`config.mk`:
```
export PLATFORM = ihp-sg13g2
export DESIGN_NAME = dda_feeder
export DESIGN_NICKNAME = d
export VERILOG_FILES = /design/src/rtl/dda_pkg.sv /design/src/rtl/feeder_fifo.sv /design/src/rtl/dda_feeder.sv
export SDC_FILE = /design/constraint.sdc
export NUM_CORES = 1
export LEC_CHECK = 0
export BUFFER_PORTS_ARGS = -buffer_cell sg13g2_buf_1
export CAP_MARGIN = 20
export CORE_AREA = 25 25 149 275
export DETAILED_ROUTE_END_ITERATION = 12
export DIE_AREA = 0 0 174 300
export HOLD_SLACK_MARGIN = 0.03
export PLACE_DENSITY = 0.75
export SETUP_SLACK_MARGIN = 0.3
export SLEW_MARGIN = 0
export SYNTH_ARGS = -nofsm -noshare
export SYNTH_HDL_FRONTEND = slang
export SYNTH_HIERARCHICAL = 1
export SYNTH_SLANG_ARGS = --single-unit
```
`constraint.sdc`:
```
create_clock -name clk -period 1.42 [get_ports clk]
set_input_delay 0.284 -clock clk [delete_from_list [all_inputs] [get_ports clk]]
set_output_delay 0.284 -clock clk [all_outputs]
set_load 0.005 [all_outputs]
```
`src/rtl/dda_pkg.sv`:
```
// Shared definitions for the DDA command feeder: defaults, command layout and
// feeder FSM states.
package dda_pkg;

    localparam int unsigned NMAX_DEF   = 50;
    localparam int unsigned PERIOD_DEF = 20000;

    typedef struct packed {
        logic       dir;
        logic [6:0] mag;
    } dda_cmd_t;

    typedef enum logic [1:0] {
        S_IDLE,
        S_WAIT,
        S_LOAD,
        S_STROBE
    } feed_state_t;

endpackage

```
`src/rtl/feeder_fifo.sv`:
```
// Synchronous DEPTH x 8 FIFO with registered level/full/empty; a push is
// accepted while full when a pop happens in the same cycle.
module feeder_fifo #(
    parameter int unsigned DEPTH = 16,
    localparam int unsigned AW = $clog2(DEPTH)
) (
    input  logic          clk,
    input  logic          rst_n,
    input  logic          push,
    input  logic          pop,
    input  logic [7:0]    wr_data,
    output logic [7:0]    rd_data,
    output logic [AW:0]   level,
    output logic          full,
    output logic          empty
);

    logic [7:0]    mem [DEPTH];
    logic [AW-1:0] wr_ptr;
    logic [AW-1:0] rd_ptr;
    logic          do_push;
    logic          do_pop;
    logic [AW:0]   level_next;

    assign do_pop  = pop && !empty;
    assign do_push = push && (!full || do_pop);
    assign rd_data = mem[rd_ptr];

    always_comb begin
        level_next = level;
        case ({do_push, do_pop})
            2'b10:   level_next = level + 1'b1;
            2'b01:   level_next = level - 1'b1;
            default: level_next = level;
        endcase
    end

    always_ff @(posedge clk) begin
        if (do_push)
            mem[wr_ptr] <= wr_data;
    end

    always_ff @(posedge clk or negedge rst_n) begin
        if (!rst_n) begin
            wr_ptr <= '0;
            rd_ptr <= '0;
            level  <= '0;
            full   <= 1'b0;
            empty  <= 1'b1;
        end else begin
            if (do_push)
                wr_ptr <= wr_ptr + 1'b1;
            if (do_pop)
                rd_ptr <= rd_ptr + 1'b1;
            level <= level_next;
            full  <= (level_next == (AW + 1)'(DEPTH));
            empty <= (level_next == '0);
        end
    end

endmodule

```
`src/rtl/dda_feeder.sv`:
```
// Periodic command feeder for the DDA: buffers host writes and issues one
// clamped command plus a load strobe per control period.
module dda_feeder
    import dda_pkg::*;
#(
    parameter int unsigned PERIOD = PERIOD_DEF,
    parameter int unsigned DEPTH  = 16,
    parameter int unsigned WR_LEN = 4,
    parameter int unsigned NMAX   = NMAX_DEF
) (
    input  logic                   clk,
    input  logic                   rst_n,
    input  logic                   run,
    input  logic [7:0]             host_data,
    input  logic                   host_wr,
    input  logic                   clr_flags,
    input  logic                   dda_busy,
    output logic [7:0]             dda_n,
    output logic                   dda_wr,
    output logic [$clog2(DEPTH):0] fifo_level,
    output logic                   fifo_full,
    output logic                   fifo_empty,
    output logic                   overflow,
    output logic                   underrun,
    output logic                   late,
    output logic                   clamped
);

    localparam int unsigned TW = $clog2(PERIOD);
    localparam int unsigned CW = $clog2(WR_LEN + 1);
    localparam logic [TW-1:0] T_LAST  = TW'(PERIOD - 1);
    localparam logic [CW-1:0] C_LAST  = CW'(WR_LEN);
    localparam logic [6:0]    MAG_MAX = 7'(NMAX);

    feed_state_t   state;
    logic [TW-1:0] timer;
    logic [CW-1:0] wr_cnt;
    logic [2:0]    wr_sync;
    logic          push;
    logic          pop;
    logic          tick;
    logic [7:0]    head;
    dda_cmd_t      head_cmd;
    dda_cmd_t      load_cmd;
    logic          over_limit;

    assign push = wr_sync[1] & ~wr_sync[2];
    assign pop  = (state == S_LOAD);
    assign tick = (timer == T_LAST);

    feeder_fifo #(.DEPTH(DEPTH)) u_fifo (
        .clk     (clk),
        .rst_n   (rst_n),
        .push    (push),
        .pop     (pop),
        .wr_data (host_data),
        .rd_data (head),
        .level   (fifo_level),
        .full    (fifo_full),
        .empty   (fifo_empty)
    );

    always_comb begin
        head_cmd   = dda_cmd_t'(head);
        over_limit = (head_cmd.mag > MAG_MAX);
        load_cmd   = head_cmd;
        if (fifo_empty)
            load_cmd = '0;
        else if (over_limit)
            load_cmd.mag = MAG_MAX;
    end

    always_ff @(posedge clk or negedge rst_n) begin
        if (!rst_n)
            wr_sync <= '0;
        else
            wr_sync <= {wr_sync[1:0], host_wr};
    end

    // Timer free-runs outside IDLE so LOAD/STROBE do not stretch the period.
    always_ff @(posedge clk or negedge rst_n) begin
        if (!rst_n) begin
            state  <= S_IDLE;
            timer  <= '0;
            wr_cnt <= '0;
            dda_n  <= '0;
            dda_wr <= 1'b0;
        end else begin
            timer <= tick ? '0 : timer + 1'b1;
            case (state)
                S_IDLE: begin
                    timer <= '0;
                    if (run)
                        state <= S_WAIT;
                end
                S_WAIT: begin
                    if (!run) begin
                        state <= S_IDLE;
                        timer <= '0;
                    end else if (tick) begin
                        state <= S_LOAD;
                    end
                end
                S_LOAD: begin
                    dda_n  <= load_cmd;
                    wr_cnt <= '0;
                    state  <= S_STROBE;
                end
                S_STROBE: begin
                    if (wr_cnt == C_LAST) begin
                        dda_wr <= 1'b0;
                        if (run) begin
                            state <= S_WAIT;
                        end else begin
                            state <= S_IDLE;
                            timer <= '0;
                        end
                    end else begin
                        dda_wr <= 1'b1;
                        wr_cnt <= wr_cnt + 1'b1;
                    end
                end
                default: state <= S_IDLE;
            endcase
        end
    end

    always_ff @(posedge clk or negedge rst_n) begin
        if (!rst_n) begin
            overflow <= 1'b0;
            underrun <= 1'b0;
            late     <= 1'b0;
            clamped  <= 1'b0;
        end else begin
            if (push && fifo_full && !pop)
                overflow <= 1'b1;
            else if (clr_flags)
                overflow <= 1'b0;
            if (pop && fifo_empty)
                underrun <= 1'b1;
            else if (clr_flags)
                underrun <= 1'b0;
            if (pop && dda_busy)
                late <= 1'b1;
            else if (clr_flags)
                late <= 1'b0;
            if (pop && !fifo_empty && over_limit)
                clamped <= 1'b1;
            else if (clr_flags)
                clamped <= 1'b0;
        end
    end

endmodule
```
==> results of run 1 <==
[power by group through the flow]
stage	Sequential [W]	Combinational (W)	Clock [W]
after detailed placement	0.0103	0.00455	0
final	0.0102	0.00516	0.00500
after CTS	0.0102	0.00496	0.00504
after floorplan	0.00993	0.00351	0
after global routing	0.0104	0.00553	0.00525
after global placement	0.0102	0.00444	0
[kinds of logic (layout without fill, tap and decap cells)]
group | count (synthesis) | in the layout | share of synthesized area
simple gates | 153 | 153 | 0.0913
compound gates | 45 | 45 | 0.0318
buf+inv | 71 | 245 | 0.0426
mux | 160 | 160 | 0.232
xor+xnor | 25 | 25 | 0.0240
other cells | 2 | 129 | 0.000961
flops | 178 | 178 | 0.577
[stage by stage]
step	utilization	TNS, ns	power, W	cell area (um^2)	hold WS [ns]
after global placement	0.550	-0.0130	0.0146	16700	0.191
after global routing	0.636	-0.391	0.0211	19300	0.0936
final	0.636	-0.0609	0.0204	19300	0.0901
after detailed placement	0.550	-0.147	0.0148	16700	0.185
after CTS	0.622	-0.00674	0.0202	18900	0.0656
after floorplan	-	0	0.0134	16200	0.184
[final cells by class]
| class | instances | area [um^2] | share of cell area |
|---|---|---|---|
| Sequential cell | 178 | 8740 | 0.453 |
| Tie cell | 129 | 936 | 0.0485 |
| Timing Repair Buffer | 164 | 2010 | 0.104 |
| Inverter | 18 | 114 | 0.00593 |
| Clock inverter | 14 | 76.2 | 0.00395 |
| Clock buffer | 49 | 1500 | 0.0780 |
| Multi-Input combinational cell | 383 | 5900 | 0.306 |
[layout by cell type, fill, tap and decap left out, types with 6 or more instances in the layout]
cell type and instances:
buf_4 7, nor2_1 21, o21ai_1 10, tiehi 128, mux4_1 30, dfrbpq_2 12
nand4_1 7, buf_1 94, nand2_2 14, inv_1 29, dfrbpq_1 166, nor2b_1 10
nor3_2 10, nand2_1 28, buf_16 19, xor2_1 6, mux2_1 130, buf_2 22
buf_8 70, a22oi_1 19, nor2_2 7, xnor2_1 19, nor3_1 8, nand3_1 13
[routing by layer]
metal / GRT usage / vias to the layer above / wire, um
Metal1: - / 2888 / -
Metal2: 0.211 / 2708 / 17700
Metal3: 0.0895 / 132 / 9700
Metal4: 0.00314 / 0 / 862
Metal5: 0 / - / 0
[flip-flops by register name, summed over array words and instances (netlist names)]
register / cells
late: 1
wr_cnt: 3
overflow: 1
u_fifo/rd_ptr: 4
state: 2
clamped: 1
dda_wr: 1
u_fifo/level: 5
timer: 15
u_fifo/wr_ptr: 4
underrun: 1
u_fifo/empty: 1
dda_n: 7
u_fifo/full: 1
wr_sync: 3
u_fifo/mem: 128
[how the worst max path moves through the flow]
| stage | start | end | slack, ns | depth (start not counted) |
|---|---|---|---|---|
| final | u_fifo/rd_ptr[0]$_DFFE_PN0P_ | dda_n[2]$_DFFE_PN0P_ | -0.03 | 9 |
| after global routing | u_fifo/rd_ptr[0]$_DFFE_PN0P_ | dda_n[3]$_DFFE_PN0P_ | -0.1 | 9 |
| after CTS | u_fifo/rd_ptr[0]$_DFFE_PN0P_ | dda_n[2]$_DFFE_PN0P_ | -0.007 | 9 |
| after detailed placement | u_fifo/rd_ptr[0]$_DFFE_PN0P_ | dda_n[2]$_DFFE_PN0P_ | -0.06 | 9 |
| after global placement | u_fifo/rd_ptr[2]$_DFFE_PN0P_ | dda_n[0]$_DFFE_PN0P_ | -0.005 | 9 |
| after floorplan | u_fifo/rd_ptr[0]$_DFFE_PN0P_ | dda_n[3]$_DFFE_PN0P_ | 0.15 | 9 |
[timing repair]
action | CTS | global route
setup buffers | 26 | 24
gates resized for setup | 68 | 43
hold buffers | 1 | 0
hold endpoints to repair | 1 | 0
pin swaps | 26 | 20
setup endpoints to repair | 152 | 162
==> results.yml, run 1 <==
status:
  status: "finished, violations left"
  violations: "max-fanout violations, negative setup slack"
critical_path:
  r2r-end: "dda_n[2]$_DFFE_PN0P_"
  arrival_ns: 1.69
  worst-endpoint-required_ns: 1.66
  slowest_stage: "mux4_1"
  rr_worst_depth: 9
  path_max_fanout: 6
  regToRegStartpoint: "u_fifo/rd_ptr[0]$_DFFE_PN0P_"
  end_kind: "flip-flop"
  path_class: "reg2reg"
  max_stage_delay_ns: 0.23
  crit_chain: "buf_16, mux4_1, a22oi_1, nand3_1, buf_4, nor2_2, a21oi_2, or3_1, o21ai_1"
  r2r_setup_slack_ns: -0.03
  crit_buf_inv: 2
  crit_family: "simple AND/OR/NAND/NOR gates"
  crit_path_start_kind: "flip-flop"
timing:
  clock.fmax_mhz: 691
  post-route-period-util: 1.02
  hold_viol: 0
  drv_slew: 0
  fin_crit_ns: 1.45
  clock_skew_ns: 0.00964
  fanout_violations: 1
  worst_pin_slew_ns: 0.257
  slew_headroom: 0.898
  rsz0062_at_grt: "true"
  fin_ws_ns: -0.0273
  setup_viol: 3
power_and_ir_drop:
  p_int_w: 0.0158
  p_per_area_mw_per_mm2: 1060
  swShare: 0.222
  p_leak_nw: 856
  p_seq_frac: 0.501
  p_comb_frac: 0.253
  pwr-share-clk: 0.245
  net-switching-power_w: 0.00452
  vdd_ir_drop_max_v: 0.0238
cts:
  cts_max_path_buffers: 3
  clock_sinks: 178
  htree_levels: 5
  cts_buffers: 49
  clk_latency_ns: 0.37
  cts_tree: "done"
  clkSlewWorstSetupHoldPaths_ns: 0.03
  root_buffer: "buf_8"
final_layout:
  nFillCells: 1356
  drive_above_1_share: 0.195
  synthToLayoutAreaGrowth_pct: 27.7
  instances_no_fill: 935
  nets: 937
  n_antenna_cell: 0
min_path:
  whs_endpoint: "overflow$_DFFE_PN0P_"
  min-delay-start: "clr_flags"
  min-delay-path-class: "in2reg"
  whs_path_depth: 2
floorplanning:
  num_tap_cells: 0
  dieArea_mm2: 0.0522
  design.portCount: 34
  start_util: 0.498
  core_mm2: 0.0303
  core.rowCount: 65
  die_w_um: 174
  die-height_um: 300
synth:
  postSynthCellCount: 634
  seq_area_frac_synth: 0.577
  yosys.area.top_type: "dfrbpq_1"
  synth_area_mm2: 0.0151
  syn_area_per_cell_um2: 23.8
  synth_area_leaders: "dfrbpq_1 58%, mux2_1 16%, mux4_1 7.6%, nand2_1 2.0%, xnor2_1 1.8%"
  synth.cells.most_frequent: "178 x dfrbpq_1, 130 x mux2_1, 41 x nand2_1"
  synth_top_area_frac: 0.577
  ys_warn_count: 4
  yosysMostFrequentCell: "dfrbpq_1"
  synth.distinct_cells: 35
  synth_ff_type: "dfrbpq_1"
  synth.ff_latch_count: 178
grt:
  gr-total-overflow: 0
  grt_max_degree: 17
  grt_usage: 0.0723
  grt_pass1_vias: 5975
  antenna_found_initial: 0
  grt_pass1_wl_um: 43300
detailed_routing:
  drc: 0
  wl_um: 28300
  dr.pass1.iters: 4
  wl_per_cell_um: 30.2
  drt_iter0_markers: 358
  drtAntennaViolNets: 0
  routed-via-count: 5728
  vias_per_cell: 6.13
placement:
  dp_cells: 821
  io_buffers: 32
  place.gp.congestion: 0.487
  dp_hpwl_um: 20100
  pre_cts_slack_ns: -0.0613
job:
  cap_violations: 0
Power figures use the tool's default switching activity.
==> inputs of run 2 (changes only) <==
Settings changed: RECOVER_POWER from default to 25, SLEW_MARGIN 0 to 30.
==> results.yml, run 2 (same netlist as run 1, synthesis figures left out) <==
power_and_ir_drop:
  p_per_area_mw_per_mm2: 1060
  p_leak_nw: 856
  vdd_ir_drop_max_v: 0.0237
  p_total_w: 0.0204
final_layout:
  synthToLayoutAreaGrowth_pct: 27.4
  drive_above_1_share: 0.184
  layout_common_cells: "168 x dfrbpq_1, 130 x mux2_1, 128 x tiehi, 101 x buf_1, 69 x buf_8"
  nets: 937
  layout_commonest_cell: "dfrbpq_1"
  largest-register: "u_fifo/mem"
  instances_no_fill: 935
  largestRegisters: "u_fifo/mem x128, timer x15, dda_n x7"
  final_core_util: 0.635
  n_antenna_cell: 0
  largest_reg_flops: 128
timing:
  fanout_violations: 1
  rsz0062_at_grt: "true"
  post-route-period-util: 1.02
  fin_setup_tns_ns: -0.0685
  clock.fmax_mhz: 691
  fin_crit_ns: 1.45
  clock_skew_ns: 0.00900
  fin_ws_ns: -0.0268
  hold_viol: 0
  worst_pin_slew_ns: 0.250
  slew_headroom: 0.900
  setup_viol: 3
  drv_slew: 0
floorplanning:
  core_mm2: 0.0303
  core.rowCount: 65
  die-height_um: 300
  num_tap_cells: 0
  design.portCount: 34
  dieArea_mm2: 0.0522
  start_util: 0.498
  die_w_um: 174
cts:
  clk_latency_ns: 0.37
  cts_max_path_buffers: 3
  cts_buffers: 49
  htree_levels: 5
  root_buffer: "buf_8"
  clkSlewWorstSetupHoldPaths_ns: 0.03
  cts_tree: "done"
  clock_sinks: 178
detailed_routing:
  dr.pass1.iters: 4
  wl_um: 28300
  drtAntennaViolNets: 0
  wl_per_cell_um: 30.3
  vias_per_cell: 6.13
  drt_iter0_markers: 343
  drc: 0
  routed-via-count: 5736
critical_path:
  slowest_stage: "mux4_1"
  crit_chain: "buf_16, mux4_1, a22oi_1, nand3_1, buf_4, nor2_2, a21oi_2, or3_1, o21ai_1"
  r2r_setup_slack_ns: -0.03
  crit_buf_inv: 2
  worst-endpoint-required_ns: 1.66
  arrival_ns: 1.69
  path_class: "reg2reg"
  max_stage_delay_ns: 0.23
  crit_family: "simple AND/OR/NAND/NOR gates"
  crit_path_start_kind: "flip-flop"
  end_kind: "flip-flop"
  path_max_fanout: 6
status:
  violations: "max-fanout violations, negative setup slack"
  status: "finished, violations left"
placement:
  place.gp.congestion: 0.487
  io_buffers: 32
  dp_cells: 821
  pre_cts_slack_ns: -0.0613
  dp_hpwl_um: 20100
grt:
  gr-total-overflow: 0
  grt_usage: 0.0723
  grt_pass1_vias: 5975
  grt_max_degree: 17
  antenna_found_initial: 0
  grt_pass1_wl_um: 43300
job:
  cap_violations: 0
min_path:
  min-delay-path-class: "in2reg"
run 2: area by class of cell:
cell class	instances	area, um^2
fillers	1366	11100
flip-flops and latches	178	8740
repair buffers	164	1970
inverters	18	114
tie cells	129	936
multi-input cells	383	5900
clock inverters	14	76.2
clock buffers	49	1500
run 2: where the power goes:
group          switching, W  internal (W)
combinational       0.00208       0.00307
clock               0.00163       0.00337
sequential         0.000803       0.00940
total               0.00452        0.0158
run 2: repair_timing:
item | 4_1_cts | 5_1_grt
hold endpoints to repair | 1 | 0
gates cloned | 0 | 0
hold buffers | 1 | 0
pin swaps | 26 | 20
setup buffers | 26 | 24
resized for setup | 68 | 43
endpoints found under the setup margin | 152 | 162
run 2: layer usage:
metal | global-route usage | up-vias | wire, um
Metal1 | - | 2887 | -
Metal2 | 0.211 | 2708 | 17600
Metal3 | 0.0895 | 141 | 9720
Metal4 | 0.00314 | 0 | 1010
Metal5 | 0 | - | 0
run 2: final timing paths:
kind | startpoint | cells past startpoint | end
max in group asynchronous | rst_n | 3 | wr_cnt[1]$_DFFE_PN0P_
min in group asynchronous | rst_n | 1 | u_fifo/wr_ptr[3]$_DFFE_PN0P_
worst min register to register | wr_sync[0]$_DFF_PN0_ | 0 | wr_sync[1]$_DFF_PN0_
worst min-delay path | clr_flags | 2 | overflow$_DFFE_PN0P_
worst max-delay path | u_fifo/rd_ptr[0]$_DFFE_PN0P_ | 9 | dda_n[2]$_DFFE_PN0P_
worst max register to register | u_fifo/rd_ptr[0]$_DFFE_PN0P_ | 9 | dda_n[2]$_DFFE_PN0P_
run 2: per-stage QoR:
step | cell area [um^2] | hold slack (ns)
2_1_floorplan | 16200 | 0.184
5_1_grt | 19200 | 0.0936
6_report | 19200 | 0.0896
3_3_place_gp | 16700 | 0.191
3_5_place_dp | 16700 | 0.185
4_1_cts | 18900 | 0.0656
